<file path="src/rtl/cnn_pkg.sv">
// Shared types and helpers for the conv operand feeder.
package cnn_pkg;

  localparam int unsigned CNT_W = 32;

  // Default layer geometry.
  localparam int unsigned DEF_DATA_WIDTH  = 16;
  localparam int unsigned DEF_KERNEL_SIZE = 3;
  localparam int unsigned DEF_FM_WIDTH    = 1024;
  localparam int unsigned DEF_FM_HEIGHT   = 1024;
  localparam int unsigned DEF_CIN         = 64;
  localparam int unsigned DEF_COUT        = 64;
  localparam int unsigned DEF_ADDR_WIDTH  = 20;

  // Loop nest position, outer (x) to inner (k_v).
  typedef struct packed {
    logic [CNT_W-1:0] x;
    logic [CNT_W-1:0] y;
    logic [CNT_W-1:0] ch_in;
    logic [CNT_W-1:0] ch_out;
    logic [CNT_W-1:0] k_v;
  } loop_idx_t;

  typedef enum logic [1:0] {
    ST_IDLE   = 2'd0,
    ST_STREAM = 2'd1,
    ST_DRAIN  = 2'd2
  } feeder_state_t;

  // Next value of a loop counter that wraps to 0 at its limit.
  function automatic logic [CNT_W-1:0] wrap_inc(input logic [CNT_W-1:0] v,
                                                input logic [CNT_W-1:0] lim);
    return (v >= lim - 32'd1) ? '0 : v + 32'd1;
  endfunction

  // True when the counter sits on its last value.
  function automatic logic is_last(input logic [CNT_W-1:0] v,
                                   input logic [CNT_W-1:0] lim);
    return (v >= lim - 32'd1);
  endfunction

endpackage

</file>
<file path="src/rtl/skid_fifo2.sv">
// Two-entry valid/ready FIFO; head entry drives the output.
module skid_fifo2 #(
  parameter int unsigned WIDTH = 32
) (
  input  logic             clk,
  input  logic             arst_n_in,
  input  logic             push_valid,
  input  logic [WIDTH-1:0] push_data,
  output logic             pop_valid,
  output logic [WIDTH-1:0] pop_data,
  input  logic             pop_ready,
  output logic [1:0]       count
);

  logic [1:0][WIDTH-1:0] slot;
  logic                  push;
  logic                  pop;

  // A push while full is only taken if the head leaves in the same cycle.
  always_comb begin
    pop  = pop_ready && (count != 2'd0);
    push = push_valid && ((count != 2'd2) || pop);
  end

  assign pop_valid = (count != 2'd0);
  assign pop_data  = slot[0];

  // Storage and occupancy; slot[0] is always the head.
  always_ff @(posedge clk or negedge arst_n_in) begin
    if (!arst_n_in) begin
      slot  <= '0;
      count <= 2'd0;
    end else begin
      case ({push, pop})
        2'b10: begin
          if (count == 2'd0) slot[0] <= push_data;
          else               slot[1] <= push_data;
          count <= count + 2'd1;
        end
        2'b01: begin
          slot[0] <= slot[1];
          count   <= count - 2'd1;
        end
        2'b11: begin
          if (count == 2'd1) begin
            slot[0] <= push_data;
          end else begin
            slot[0] <= slot[1];
            slot[1] <= push_data;
          end
        end
        default: ;
      endcase
    end
  end

endmodule

</file>
<file path="src/rtl/ab_stream_feeder.sv">
// Streams activation/kernel row pairs for one conv layer pass, with vertical
// zero padding and a 2-deep buffer to absorb downstream backpressure.
module ab_stream_feeder
  import cnn_pkg::*;
#(
  parameter int unsigned DATA_WIDTH         = DEF_DATA_WIDTH,
  parameter int unsigned KERNEL_SIZE        = DEF_KERNEL_SIZE,
  parameter int unsigned FEATURE_MAP_WIDTH  = DEF_FM_WIDTH,
  parameter int unsigned FEATURE_MAP_HEIGHT = DEF_FM_HEIGHT,
  parameter int unsigned INPUT_NB_CHANNELS  = DEF_CIN,
  parameter int unsigned OUTPUT_NB_CHANNELS = DEF_COUT,
  parameter int unsigned ADDR_WIDTH         = DEF_ADDR_WIDTH
) (
  input  logic                              clk,
  input  logic                              arst_n_in,
  input  logic                              start,
  output logic                              busy,
  output logic                              done,
  output logic                              act_mem_re,
  output logic [ADDR_WIDTH-1:0]             act_mem_addr,
  input  logic [KERNEL_SIZE*DATA_WIDTH-1:0] act_mem_rdata,
  output logic                              wgt_mem_re,
  output logic [ADDR_WIDTH-1:0]             wgt_mem_addr,
  input  logic [KERNEL_SIZE*DATA_WIDTH-1:0] wgt_mem_rdata,
  output logic                              a_valid,
  output logic                              b_valid,
  input  logic                              a_ready,
  input  logic                              b_ready,
  output logic [KERNEL_SIZE*DATA_WIDTH-1:0] a_data,
  output logic [KERNEL_SIZE*DATA_WIDTH-1:0] b_data
);

  localparam int unsigned WORD_W = KERNEL_SIZE * DATA_WIDTH;

  localparam logic [CNT_W-1:0] W_L    = CNT_W'(FEATURE_MAP_WIDTH);
  localparam logic [CNT_W-1:0] H_L    = CNT_W'(FEATURE_MAP_HEIGHT);
  localparam logic [CNT_W-1:0] CIN_L  = CNT_W'(INPUT_NB_CHANNELS);
  localparam logic [CNT_W-1:0] COUT_L = CNT_W'(OUTPUT_NB_CHANNELS);
  localparam logic [CNT_W-1:0] K_L    = CNT_W'(KERNEL_SIZE);

  localparam logic signed [CNT_W+1:0] ROW_MAX = (CNT_W+2)'(FEATURE_MAP_HEIGHT) - 34'sd1;

  feeder_state_t state, state_nxt;
  loop_idx_t     idx, idx_nxt;

  logic              issue;
  logic              last_idx;
  logic              row_pad;
  logic signed [CNT_W+1:0] row;
  logic              xfer;
  logic              rd_vld_q;   // a read pair is on the memory buses this cycle
  logic              rd_pad_q;   // that read belongs to a padded row
  logic [1:0]        fifo_cnt;
  logic [2:0]        outstanding;
  logic              fifo_vld;
  logic [2*WORD_W-1:0] fifo_push_data;
  logic [2*WORD_W-1:0] fifo_pop_data;

  assign xfer = fifo_vld && a_ready && b_ready;

  // Slots already committed once this cycle's transfer (if any) is credited.
  assign outstanding = 3'(fifo_cnt) + 3'(rd_vld_q) - 3'(xfer);

  // State register.
  always_ff @(posedge clk or negedge arst_n_in) begin
    if (!arst_n_in) state <= ST_IDLE;
    else            state <= state_nxt;
  end

  // Next-state: stream until the last pair is issued, then drain the buffer.
  always_comb begin
    state_nxt = state;
    case (state)
      ST_IDLE:   if (start) state_nxt = ST_STREAM;
      ST_STREAM: if (issue && last_idx) state_nxt = ST_DRAIN;
      ST_DRAIN:  if (!rd_vld_q && ((fifo_cnt == 2'd0) || ((fifo_cnt == 2'd1) && xfer)))
                   state_nxt = ST_IDLE;
      default:   state_nxt = ST_IDLE;
    endcase
  end

  // FSM outputs: issue gating and the end-of-pass pulse.
  always_comb begin
    busy  = (state != ST_IDLE);
    issue = (state == ST_STREAM) && (outstanding < 3'd2);
    done  = (state == ST_DRAIN) && !rd_vld_q && (fifo_cnt == 2'd1) && xfer;
  end

  // Loop-nest successor; k_v is innermost, x outermost.
  always_comb begin
    idx_nxt     = idx;
    idx_nxt.k_v = wrap_inc(idx.k_v, K_L);
    if (is_last(idx.k_v, K_L)) begin
      idx_nxt.ch_out = wrap_inc(idx.ch_out, COUT_L);
      if (is_last(idx.ch_out, COUT_L)) begin
        idx_nxt.ch_in = wrap_inc(idx.ch_in, CIN_L);
        if (is_last(idx.ch_in, CIN_L)) begin
          idx_nxt.y = wrap_inc(idx.y, H_L);
          if (is_last(idx.y, H_L)) idx_nxt.x = wrap_inc(idx.x, W_L);
        end
      end
    end
    last_idx = is_last(idx.k_v, K_L) && is_last(idx.ch_out, COUT_L) &&
               is_last(idx.ch_in, CIN_L) && is_last(idx.y, H_L) && is_last(idx.x, W_L);
  end

  // Loop counters move only when a read pair is issued.
  always_ff @(posedge clk or negedge arst_n_in) begin
    if (!arst_n_in)                      idx <= '0;
    else if ((state == ST_IDLE) && start) idx <= '0;
    else if (issue)                      idx <= idx_nxt;
  end

  // Activation row for the current tap; outside the map it is zero padding.
  always_comb begin
    row     = $signed({2'b00, idx.y}) + $signed({2'b00, idx.k_v}) - 34'sd1;
    row_pad = (row < 34'sd0) || (row > ROW_MAX);
  end

  // Read requests; addresses idle at 0 when no read is made.
  always_comb begin
    act_mem_re   = issue && !row_pad;
    wgt_mem_re   = issue;
    act_mem_addr = act_mem_re
                 ? ADDR_WIDTH'((row[CNT_W-1:0] * W_L + idx.x) * CIN_L + idx.ch_in)
                 : '0;
    wgt_mem_addr = wgt_mem_re
                 ? ADDR_WIDTH'((idx.ch_out * CIN_L + idx.ch_in) * K_L + idx.k_v)
                 : '0;
  end

  // Track the one-cycle memory latency; reset drops any read in flight.
  always_ff @(posedge clk or negedge arst_n_in) begin
    if (!arst_n_in) begin
      rd_vld_q <= 1'b0;
      rd_pad_q <= 1'b0;
    end else begin
      rd_vld_q <= issue;
      rd_pad_q <= issue && row_pad;
    end
  end

  // Padded rows replace the (unread) activation bus with zeros.
  always_comb begin
    fifo_push_data = {wgt_mem_rdata, rd_pad_q ? {WORD_W{1'b0}} : act_mem_rdata};
  end

  skid_fifo2 #(.WIDTH(2*WORD_W)) u_fifo (
    .clk        (clk),
    .arst_n_in  (arst_n_in),
    .push_valid (rd_vld_q),
    .push_data  (fifo_push_data),
    .pop_valid  (fifo_vld),
    .pop_data   (fifo_pop_data),
    .pop_ready  (a_ready && b_ready),
    .count      (fifo_cnt)
  );

  assign a_valid = fifo_vld;
  assign b_valid = fifo_vld;
  assign a_data  = fifo_pop_data[WORD_W-1:0];
  assign b_data  = fifo_pop_data[2*WORD_W-1:WORD_W];

endmodule

</file>
<file path="config.mk">
export PLATFORM = asap7
export DESIGN_NAME = ab_stream_feeder
export DESIGN_NICKNAME = d
export VERILOG_FILES = /design/src/rtl/cnn_pkg.sv /design/src/rtl/skid_fifo2.sv /design/src/rtl/ab_stream_feeder.sv
export SDC_FILE = /design/constraint.sdc
export NUM_CORES = 1
export LEC_CHECK = 0
export ABC_AREA = 1
export BUFFER_PORTS_ARGS = -buffer_cell BUFx2_ASAP7_75t_R
export CAP_MARGIN = 10
export CORE_MARGIN = 3
export CORE_UTILIZATION = 25
export CORNER = WC
export CTS_BUF_LIST = BUFx16f_ASAP7_75t_R
export DETAILED_ROUTE_END_ITERATION = 8
export GPL_TIMING_DRIVEN = 0
export HOLD_SLACK_MARGIN = 5.0
export PLACE_DENSITY = 0.42
export SETUP_SLACK_MARGIN = 2.0
export SYNTH_ARGS = -nofsm -noshare
export SYNTH_HDL_FRONTEND = slang
export SYNTH_SLANG_ARGS = --single-unit
</file>
<file path="constraint.sdc">
# times in ps, capacitances in fF
create_clock -name clk -period 1605 [get_ports clk]
set_input_delay 240.75 -clock clk [delete_from_list [all_inputs] [get_ports clk]]
set_output_delay 240.75 -clock clk [all_outputs]
set_load 10 [all_outputs]
</file>
**After elaboration in Yosys (flattened, before gate mapping)**

Index checks and enable logic that the tools add are counted.

- Order comparisons: 8
- Reduce and logical (&&, ||, !) cells: 43
- Eq/ne operators: 13
- $mul: 1
- Muxes and demuxes: 25
- $add $sub $neg: 15

Operators with widths:

| operator | number |
|---|---|
| 96-bit two-way mux | 5 |
| 160-bit two-way mux | 2 |
| 96-bit one-hot mux with 3 select lines | 1 |
| 32-bit two-way mux | 6 |
| 96-bit one-hot mux with 2 select lines | 1 |
| 32-bit by 1-bit adder with 32-bit output, second input constant | 5 |
| 128-bit two-way mux | 1 |
| 32-bit by 10-bit >= comparator with 1-bit output, second input constant | 2 |
| 32-bit by 6-bit >= comparator with 1-bit output, second input constant | 2 |
| 64-bit two-way mux | 1 |
| 48-bit two-way mux | 1 |
| 20-bit adder | 2 |
| 20-bit two-way mux | 2 |
| 34-bit by 11-bit > comparator with 1-bit output, second input constant | 1 |
| 34-bit by 1-bit less-than comparator with 1-bit output, second input constant | 1 |
| 33-bit by 1-bit subtractor with 34-bit output, second input constant | 1 |
| 32-bit by 32-bit adder with 33-bit output | 1 |
| 32-bit adder | 1 |
| 32-bit by 2-bit >= comparator with 1-bit output, second input constant | 1 |
| 32-bit by 2-bit multiplier with 20-bit output, second input constant | 1 |
| 1-bit logical AND | 19 |
| 2-bit nonzero test | 9 |
| 14-bit adder | 1 |
| 2-bit inequality test, second input constant | 7 |
| other kinds (18) | 31 |

- Output and inout port bits: 142
- Word-level logic and storage cells: 116
- Register bits: 358
- Input port bits: 101

**Logic depth before layout (Yosys ltp)**

Gate-level depths: netlist (run 1).

- Depth after elaboration: 9
- Mapped depth: 15
- Depth with buffers taken out: 13

**Hierarchy**

From an unflattened synthesis (run 1), not the netlist that was laid out.

- Cell total of the unflattened synthesis: 2,178
- Area total of the unflattened synthesis: 271.203 µm²

Modules (own cells, without submodules):

| module | cells each | sequential area each (µm²) | area an instance (µm²) | times used |
|---|---|---|---|---|
| skid_fifo2 | 1,690 | 73.542 | 213.743 | 1 |
| ab_stream_feeder | 488 | 14.405 | 57.460 | 1 |

**Worst setup path before layout (run 1)**

No wires, ideal clock.

- Path type: register to output
- Start point: reg idx[65] (netlist name)
- End point: out wgt_mem_addr[11]
- Arrival: 657.4 ps
- Slack: 706.8 ps
- Data required time: 1,364.2 ps
- Cell stages (with the launch flop): 14
- Buffers on the path: 0
- Cell sequence: DFFASRHQNx1 -> FAx1 -> INVx1 -> NOR2x1 -> FAx1 -> INVx1 -> OAI21x1 -> OAI21x1 -> AOI21x1 -> NOR2x1 -> AOI21x1 -> OAI22x1 -> AND2x2 -> NOR2x1

- Longest elaborated chain between the ends: 4

RTL lines:

| item | RTL line | source |
|---|---|---|
| start, declared | ab_stream_feeder.sv:44 | `loop_idx_t idx, idx_nxt;` |
| start signal, assigned | ab_stream_feeder.sv:111 | `else if (issue) idx <= idx_nxt;` |
| 32-bit adder | ab_stream_feeder.sv:128 | `? ADDR_WIDTH'((idx.ch_out * CIN_L + idx.ch_in) * K_L + idx.k_v)` |
| 32-bit by 2-bit multiplier with 20-bit output | ab_stream_feeder.sv:128 |  |
| 20-bit adder | ab_stream_feeder.sv:128 |  |
| 20-bit two-way mux | ab_stream_feeder.sv:128 |  |
| end, declared | ab_stream_feeder.sv:23 | `output logic [ADDR_WIDTH-1:0] wgt_mem_addr,` |

Every way passes these cells.

**Final worst setup path (run 1)**

Ends and elaborated chain as after synthesis.

==> impl_metrics.json, run 1 <==
{
  "run_status": "completed",
  "arrival_ps": 814,
  "drv_cap": 0,
  "layout-drive-gt1-share": 0.312,
  "hold_path_depth": 1,
  "grt.total_usage": 0.0563,
  "gp_congestion": 0.542,
  "viasPerCell": 6.07,
  "worst_setup_path_end_kind": "primary output",
  "wl_per_cell_um": 2.44,
  "core_um2": 795,
  "setup_tns_ps": 0,
  "p_comb_frac": 0.609,
  "start_util": 0.252,
  "die_x_um": 34.3,
  "cts_root_buffer": "BUFx16f",
  "syn2layout_area_growth_pct": 21.5,
  "critical-path-top-delay-family": "adder cells",
  "clockBufferDepth": 3,
  "p_int_uw": 486,
  "worst_r2r_path_depth": 13,
  "num-fill-cells": 3947,
  "syn_area_um2": 201,
  "min_path_type": "reg -> reg",
  "stdcell_area_um2": 244,
  "portBuffers": 236,
  "path_max_fanout": 6,
  "clock_latency_ps": 100,
  "cp-start-kind": "flop",
  "ios": 243,
  "crit_buf_inv": 3,
  "ctsHoldBuffers": 0,
  "layout.nets": 2165,
  "htree_levels": 1,
  "crit_slowest_cell": "FAx1",
  "tightestPinTransition_ps": 149,
  "max_freq_mhz": 948,
  "synth_cells": 1566,
  "dieArea_um2": 1180,
  "period_needed_ps": 1055,
  "grt.overflow.total": 0,
  "yosys_warnings": 1,
  "maxSlewHeadroom": 0.536,
  "fin_skew_ps": 8.99,
  "path_class": "reg -> out",
  "seq_area_frac_synth": 0.438,
  "drt_wl_total_mm": 5.68,
  "cellPowerDensity_nw_per_um2": 3910,
  "cts_sinks": 232,
  "cts_resized": 0,
  "cp_cell_sequence": "FAx1 -> INVx1 -> NOR2x1 -> FAx1 -> INVx1 -> OAI21x1 -> OAI21x1 -> AOI21x1 -> NOR2x1 -> AOI21x1 -> OAI22x1 -> AND2x2 -> NOR2x1 -> BUFx2",
  "ant_nets": 0,
  "p_leak_uw": 2.35,
  "route.detailed.drc": 0,
  "ys_seq_elements": 232,
  "path_depth": 14,
  "grt_pass1_vias": 13126,
  "clkTransAtPathRegs_ps": 21,
  "slowest_delay_ps": 138,
  "placed_area_um2": 238,
  "tritoncts": "built",
  "clockPowerShare": 0.116,
  "synth_cell_type_count": 36,
  "vias": 14153,
  "place_hpwl_mm": 4.28,
  "netSwitchingFraction": 0.487,
  "grt_pass1_wl_mm": 8.33,
  "switchingPower_uw": 464,
  "rows": 104,
  "critPathMostFrequentCell": "NOR2x1",
  "setup_viol": 0,
  "dr.pass1.iters": 4,
  "cts_setup_buffers": 0,
  "period_share": 0.657,
  "die_h_um": 34.3,
  "drt_iter0_drc": 201,
  "slew_violations": 0,
  "diodes": 0,
  "cts_buffers": 17,
  "synth.avg_cell_area_um2": 0.128,
  "rsz0062_at_grt": "false",
  "vdd.ir_drop.worst_mv": 0.787,
  "finalHoldViolCount": 0,
  "grt_max_degree": 58,
  "pwr-share-seq": 0.275,
  "cp.required_ps": 1364
}
==> cells in the mapped netlist <==
master       number  share of area
AND2x2           38          0.017
INVx2             4         0.0012
AOI211x1          1        0.00087
AOI22x1          96          0.070
INVx1           304          0.066
AOI21x1          16         0.0093
BUFx12f           2         0.0026
OAI22x1           2         0.0015
OA21x2          114          0.058
AND4x1            2         0.0010
OR5x1             1        0.00058
OAI21x1          13         0.0076
NAND2x2           2         0.0015
OR2x2             1        0.00044
DFFASRHQNx1     232           0.44
BUFx2           180          0.065
TIELOx1           1        0.00022
BUFx6f            1        0.00073
NAND2x1         175          0.076
NOR3x1            2         0.0016
OA211x2           2         0.0012
NOR2x1          156          0.068
OR3x1            15         0.0065
FAx1              3         0.0031
AO32x1            2         0.0012
XOR2x2           27          0.022
AO21x2            6         0.0031
BUFx3             2        0.00087
NOR2x2            1        0.00073
TIEHIx1           1        0.00022
XNOR2x2           4         0.0032
AND2x4            1        0.00073
AO22x1            1        0.00065
AO21x1          129          0.056
OR4x1             2         0.0010
AND3x1           27          0.012
==> cell type report <==
class / instances / area [um2] / area share
Sequential cell: 232 / 87.9 / 0.361
Multi-Input combinational cell: 839 / 85.0 / 0.349
Timing Repair Buffer: 240 / 19.1 / 0.0782
Buffer: 185 / 14.0 / 0.0573
Inverter: 308 / 13.5 / 0.0555
Tie cell: 238 / 10.4 / 0.0427
Tap cell: 261 / 7.61 / 0.0312
Clock buffer: 17 / 5.45 / 0.0224
Clock inverter: 12 / 0.671 / 0.00275
==> layer usage <==
metal	vias to the layer above	routed length (um)	GRT usage
M2	7936	2360	0.129
M6	0	0	0
M4	141	576	0.0258
M1	5500	-	-
M3	576	2460	0.103
M7	-	0	0
M5	0	280	0.0176
==> kinds of logic after synthesis <==
family,share of synthesized area
other cells,0.000436
buf+inv,0.137
simple gates,0.187
compound gates,0.209
xor+xnor,0.0248
fa+ha+maj,0.00305
flops,0.438
==> layout by cell type (no fill, tap or decap), types with 2 or more instances in the layout <==
cell type / instances
AND2x2: 38
AND3x1: 27
AND4x1: 2
AO21x1: 129
AO21x2: 6
AO32x1: 2
AOI21x1: 16
AOI22x1: 96
BUFx12f: 2
BUFx16f: 17
BUFx2: 415
BUFx24: 4
BUFx3: 2
DFFASRHQNx1: 232
FAx1: 3
INVx1: 312
INVx2: 7
NAND2x1: 175
NAND2x2: 2
NOR2x1: 156
NOR3x1: 2
OA211x2: 2
OA21x2: 114
OAI21x1: 13
OAI22x1: 2
OR3x1: 15
OR4x1: 2
TIEHIx1: 232
TIELOx1: 6
XNOR2x2: 4
XOR2x2: 27
==> flip-flops by register name, indices dropped and copies added, names as in the netlist <==
name and count:
u_fifo.pop_data 96, u_fifo.slot 96, idx 34, state 2, u_fifo.count 2, rd_pad_q 1
rd_vld_q 1
==> power by group through the flow <==
stage | sequential, uW | combinational (uW) | clock (uW)
global route | 267 | 614 | 118
CTS | 263 | 592 | 114
detailed placement | 265 | 590 | 0
floorplan | 260 | 482 | 0
finish | 262 | 580 | 110
global placement | 267 | 588 | 0
==> per-stage QoR <==
stage	setup WS [ps]	utilization	power (uW)	hold WS, ps	cells
floorplan	707	-	742	80.2	1802
global placement	528	0.297	855	83.1	2299
detailed placement	659	0.299	855	83.2	2303
CTS	539	0.307	968	83.0	2332
global route	503	0.307	998	83.5	2332
finish	550	0.307	952	82.5	2332
==> path summary, 6_finish.rpt <==
path                                                       from  slack, ps                         endpoint
worst min register to register  u_fifo.pop_data[54]$_DFFE_PN0P_         83  u_fifo.pop_data[54]$_DFFE_PN0P_
worst max-delay path                        idx[65]$_DFFE_PN0P_        550                 wgt_mem_addr[11]
worst min-delay path            u_fifo.pop_data[54]$_DFFE_PN0P_         83  u_fifo.pop_data[54]$_DFFE_PN0P_
worst max register to register      u_fifo.count[0]$_DFFE_PN0P_        948             idx[134]$_DFFE_PN0P_
max in group asynchronous                             arst_n_in       1256     u_fifo.slot[122]$_DFFE_PN0P_
min in group asynchronous                             arst_n_in        142  u_fifo.pop_data[79]$_DFFE_PN0P_
(Power assumes the default switching activity.)
==> run 2, diff against run 1 <==
PLACE_DENSITY = 0.43   (was 0.42)
clock period = 950 ps   (was 1605 ps; I/O delays follow)
==> impl_metrics.json, run 2 (synthesized netlist as in run 1, its figures left out) <==
{
  "cellPowerDensity_nw_per_um2": 6620,
  "reg2reg_slack_ps": 290,
  "period_needed_ps": 894,
  "path_max_fanout": 10,
  "syn2layout_area_growth_pct": 21.4,
  "tightestPinTransition_ps": 175,
  "layout-drive-gt1-share": 0.314,
  "period_share": 0.941,
  "finalHoldViolCount": 0,
  "cp.required_ps": 808,
  "cp-start-kind": "flop",
  "drv_cap": 0,
  "placedCellCount": 2302,
  "setup_ws_ps": 56.2,
  "critPathMostFrequentCell": "AO21x1",
  "slew_violations": 0,
  "grt_pass1_wl_mm": 8.35,
  "die_x_um": 34.3,
  "worst_r2r_path_depth": 13,
  "maxSlewHeadroom": 0.452,
  "cts_setup_buffers": 1,
  "max_freq_mhz": 1120,
  "core_um2": 795,
  "grt_max_degree": 64,
  "cp_cell_sequence": "NAND2x1 -> INVx1 -> NOR2x1 -> AO21x1 -> FAx1 -> NAND2x1 -> AO32x1 -> AO21x1 -> AO21x1 -> NOR2x1 -> BUFx2 -> AND3x1 -> BUFx2",
  "tritoncts": "built",
  "start_util": 0.252,
  "drt_wl_total_mm": 5.69,
  "ctsHoldBuffers": 0,
  "cts_buffers": 17,
  "p_leak_uw": 2.35,
  "clock_latency_ps": 100,
  "ios": 243,
  "drt_iter0_drc": 162,
  "wl_per_cell_um": 2.44,
  "min_path_type": "in -> async",
  "setup_viol": 0,
  "portBuffers": 236,
  "crit_slowest_cell": "DFFASRHQNx1",
  "path_class": "reg -> out",
  "wl_m2_mm": 2.37,
  "route.detailed.drc": 0,
  "rsz0062_at_grt": "false",
  "grt.total_usage": 0.0564,
  "hold_slack_ps": 53.8,
  "gp_congestion": 0.543,
  "vias": 14262,
  "fin_cells": 2331,
  "cts_sinks": 232,
  "viasPerCell": 6.12,
  "place_hpwl_mm": 4.30,
  "layout_common_cells": "415 x BUFx2, 306 x INVx1, 232 x DFFASRHQNx1, 232 x TIEHIx1, 175 x NAND2x1",
  "vdd.ir_drop.worst_mv": 1.26,
  "dr_wl_m3_mm": 2.45,
  "dieArea_um2": 1180,
  "run_status": "completed",
  "post-place-ws_ps": 104,
  "layout_commonest_cell": "BUFx2",
  "num-fill-cells": 4021,
  "r2r-start": "u_fifo.count[0]$_DFFE_PN0P_",
  "layout.nets": 2165,
  "diodes": 0,
  "ant_nets": 0,
  "htree_levels": 1,
  "reg2reg_to": "idx[135]$_DFFE_PN0P_",
  "die_h_um": 34.3,
  "slowest_delay_ps": 122,
  "clkTransAtPathRegs_ps": 19,
  "dr.pass1.iters": 4,
  "grt_pass1_vias": 13086,
  "grt.overflow.total": 0,
  "rows": 104,
  "cts_root_buffer": "BUFx16f",
  "fin_skew_ps": 9.19,
  "worst_setup_path_end_kind": "primary output",
  "clockBufferDepth": 3,
  "wl_m4_um": 591,
  "arrival_ps": 751,
  "cts_resized": 0
}
-- run 2: changes by cell type in the layout (fill, tap and decap cells not counted), sizes merged --
| cell | before | now |
|---|---|---|
| INV | 320 | 319 |
-- run 2: final cells by class --
class / count / area, um2 / area share
buffer: 185 / 14.0 / 0.0574
clock buffer: 17 / 5.45 / 0.0224
clock inverter: 11 / 0.773 / 0.00317
inverter: 308 / 13.5 / 0.0556
multi-input combinational: 839 / 85.0 / 0.349
sequential: 232 / 87.9 / 0.361
tap: 261 / 7.61 / 0.0313
tie: 238 / 10.4 / 0.0428
timing repair buffer: 240 / 18.7 / 0.0768
-- run 2: worst max path at each step --
| stage | from | endpoint | slack [ps] | depth (start not counted) |
|---|---|---|---|---|
| floorplan | idx[65]$_DFFE_PN0P_ | wgt_mem_addr[11] | 150 | 13 |
| global placement | arst_n_in | u_fifo.pop_data[27]$_DFFE_PN0P_ | -23 | 1 |
| detailed placement | idx[65]$_DFFE_PN0P_ | wgt_mem_addr[11] | 104 | 14 |
| CTS | idx[1]$_DFFE_PN0P_ | act_mem_addr[17] | 35 | 13 |
| global route | idx[65]$_DFFE_PN0P_ | wgt_mem_addr[11] | 7 | 14 |
| finish | idx[1]$_DFFE_PN0P_ | act_mem_addr[17] | 56 | 13 |
-- run 2: metal layers --
layer | GRT usage | vias to the layer above | part of all wire
M1 | - | 5499 | -
M2 | 0.130 | 8035 | 0.42
M3 | 0.102 | 586 | 0.43
M4 | 0.0269 | 142 | 0.10
M5 | 0.0177 | 0 | 0.048
M6 | 0 | 0 | 0
M7 | 0 | - | 0
-- run 2: where the power goes --
| part | internal (uW) | leakage [uW] | total [uW] | switching [uW] |
|---|---|---|---|---|
| clock network | 99.5 | 0.131 | 189 | 89.3 |
| logic | 348 | 1.65 | 980 | 630 |
| registers | 375 | 0.560 | 443 | 67.7 |
-- run 2: critical path: cells and delay by family, from the launching register on --
| family | cells | cell delay [ps] |
|---|---|---|
| AOI/OAI and AO/OA | 4 | 167 |
| and+or+nand+nor | 5 | 159 |
| buffers and inverters | 3 | 151 |
| DFF | 1 | 122 |
| adders and majority gates | 1 | 51 |
-- run 2: metrics by stage --
| step | utilization | TNS, ps | instance area (um2) | total power, uW |
|---|---|---|---|---|
| floorplan | - | 0 | 211 | 1250 |
| global placement | 0.297 | -1617 | 236 | 1440 |
| detailed placement | 0.298 | 0 | 237 | 1440 |
| CTS | 0.306 | 0 | 243 | 1640 |
| global route | 0.306 | 0 | 243 | 1690 |
| finish | 0.306 | 0 | 243 | 1610 |
==> run 3, diff against run 2 <==
--- a/config.mk
+++ b/config.mk
@@ -14,4 +14,5 @@
 export CTS_BUF_LIST = BUFx16f_ASAP7_75t_R
 export DETAILED_ROUTE_END_ITERATION = 8
+export GPL_ROUTABILITY_DRIVEN = 0
 export GPL_TIMING_DRIVEN = 0
 export HOLD_SLACK_MARGIN = 5.0
==> constraint.sdc (replaced) <==
# times in ps, capacitances in fF
create_clock -name clk -period 950 [get_ports clk]
set_input_delay 142.5 -clock clk [delete_from_list [all_inputs] [get_ports clk]]
set_output_delay 142.5 -clock clk [all_outputs]
set_load 2 [all_outputs]
==> impl_metrics.json, run 3 (synthesized netlist as in run 1, its figures left out) <==
{
  "arrival_ps": 725,
  "final-seq-area_um2": 87.9,
  "cts_setup_buffers": 0,
  "r2r-start": "u_fifo.count[0]$_DFFE_PN0P_",
  "slew_violations": 0,
  "reg2reg_to": "idx[135]$_DFFE_PN0P_",
  "vias": 14261,
  "core_um2": 795,
  "grt_pass1_vias": 13078,
  "utilization": 0.306,
  "p_int_uw": 820,
  "ios": 243,
  "drt_iter0_drc": 146,
  "grt_pass1_wl_mm": 8.34,
  "power_uw": 1390,
  "layout_commonest_cell": "BUFx2",
  "clkTransAtPathRegs_ps": 19,
  "max_freq_mhz": 1150,
  "route.detailed.drc": 0,
  "htree_levels": 1,
  "start_util": 0.252,
  "switchingPower_uw": 572,
  "cp-start-kind": "flop",
  "cp.required_ps": 808,
  "run_status": "completed",
  "finalHoldViolCount": 0,
  "reg2reg_slack_ps": 291,
  "syn2layout_area_growth_pct": 21.4,
  "netSwitchingFraction": 0.410,
  "cts_buffers": 17,
  "grt.total_usage": 0.0564,
  "period_needed_ps": 867,
  "clock_latency_ps": 100,
  "worst_setup_path_end_kind": "primary output",
  "p_leak_uw": 2.35,
  "multiInputGateArea_um2": 85.0,
  "path_class": "reg -> out",
  "tightestPinTransition_ps": 175,
  "setup_viol": 0,
  "fin_skew_ps": 9.20,
  "layout-drive-gt1-share": 0.315,
  "pwr-share-seq": 0.318,
  "maxSlewHeadroom": 0.452,
  "vdd.ir_drop.worst_mv": 1.22,
  "portBuffers": 236,
  "cts_sinks": 232,
  "dieArea_um2": 1180,
  "grt.overflow.total": 0,
  "path_max_fanout": 10,
  "layout.nets": 2166,
  "p_comb_frac": 0.547,
  "num-fill-cells": 4025,
  "drv_cap": 0,
  "rsz0062_at_grt": "false",
  "die_x_um": 34.3,
  "drt_wl_total_mm": 5.68,
  "dr.pass1.iters": 4,
  "ctsHoldBuffers": 0,
  "layout_common_cells": "416 x BUFx2, 306 x INVx1, 232 x DFFASRHQNx1, 232 x TIEHIx1, 175 x NAND2x1",
  "cts_root_buffer": "BUFx16f",
  "worst_r2r_path_depth": 13,
  "tritoncts": "built",
  "place_hpwl_mm": 4.30,
  "grt_max_degree": 64,
  "clockBufferDepth": 3,
  "wl_per_cell_um": 2.44,
  "die_h_um": 34.3,
  "cellPowerDensity_nw_per_um2": 5730,
  "min_path_type": "in -> async",
  "cts_resized": 0,
  "period_share": 0.913,
  "diodes": 0,
  "viasPerCell": 6.12,
  "ant_nets": 0,
  "clockPowerShare": 0.136,
  "rows": 104
}
run 3: cell types whose count changed in the layout (fill, tap and decap cells not counted):
cell	delta
BUFx2	+1
run 3: final cells by class:
cell class | count | area share
Buffer | 185 | 0.0574
Clock buffer | 17 | 0.0224
Tie cell | 238 | 0.0428
Multi-Input combinational cell | 839 | 0.349
Inverter | 308 | 0.0556
Sequential cell | 232 | 0.361
Timing Repair Buffer | 241 | 0.0771
Clock inverter | 11 | 0.00317
Tap cell | 261 | 0.0313
run 3: metrics by stage:
stage	setup slack, ps	setup TNS (ps)	hold slack [ps]	area, um2	std cells
after global routing	34.7	0	51.5	244	2332
after floorplan	201	0	80.2	211	1802
final	82.6	0	53.8	244	2332
after global placement	-22.7	-1617	83.1	236	2299
after CTS	7.71	0	56.4	243	2330
after detailed placement	131	0	83.3	237	2302
run 3: power by group through the flow:
stage                     Clock (uW)  Combinational [uW]  Sequential (uW)
final                            189                 762              443
after global routing             203                 821              451
after CTS                        196                 781              444
after detailed placement           0                 778              448
after global placement             0                 775              450
after floorplan                    0                 594              439
run 3: worst max path at each step:
stage                              startpoint                         endpoint  slack [ps]
after floorplan           idx[65]$_DFFE_PN0P_                 wgt_mem_addr[11]         201
after global placement              arst_n_in  u_fifo.pop_data[27]$_DFFE_PN0P_         -23
after detailed placement  idx[65]$_DFFE_PN0P_                 wgt_mem_addr[11]         131
after CTS                 idx[65]$_DFFE_PN0P_                 wgt_mem_addr[11]           8
after global routing      idx[65]$_DFFE_PN0P_                 wgt_mem_addr[11]          35
final                      idx[1]$_DFFE_PN0P_                 act_mem_addr[17]          83
run 3: worst max-delay path, cell delays in order, from the launching register on:
cell and delay [ps]:
DFFASRHQNx1 122, NAND2x1 29, INVx1 33, NOR2x1 29, AO21x1 45, FAx1 51, NAND2x1 20, AO32x1 46
AO21x1 34, AO21x1 42, NOR2x1 30, BUFx2 56, AND3x1 50, BUFx2 35
run 3: layer usage:
layer / GRT usage / wire (um)
M2: 0.130 / 2370
M3: 0.102 / 2450
M4: 0.0269 / 586
M5: 0.0177 / 275
M6: 0 / 0
M7: 0 / 0
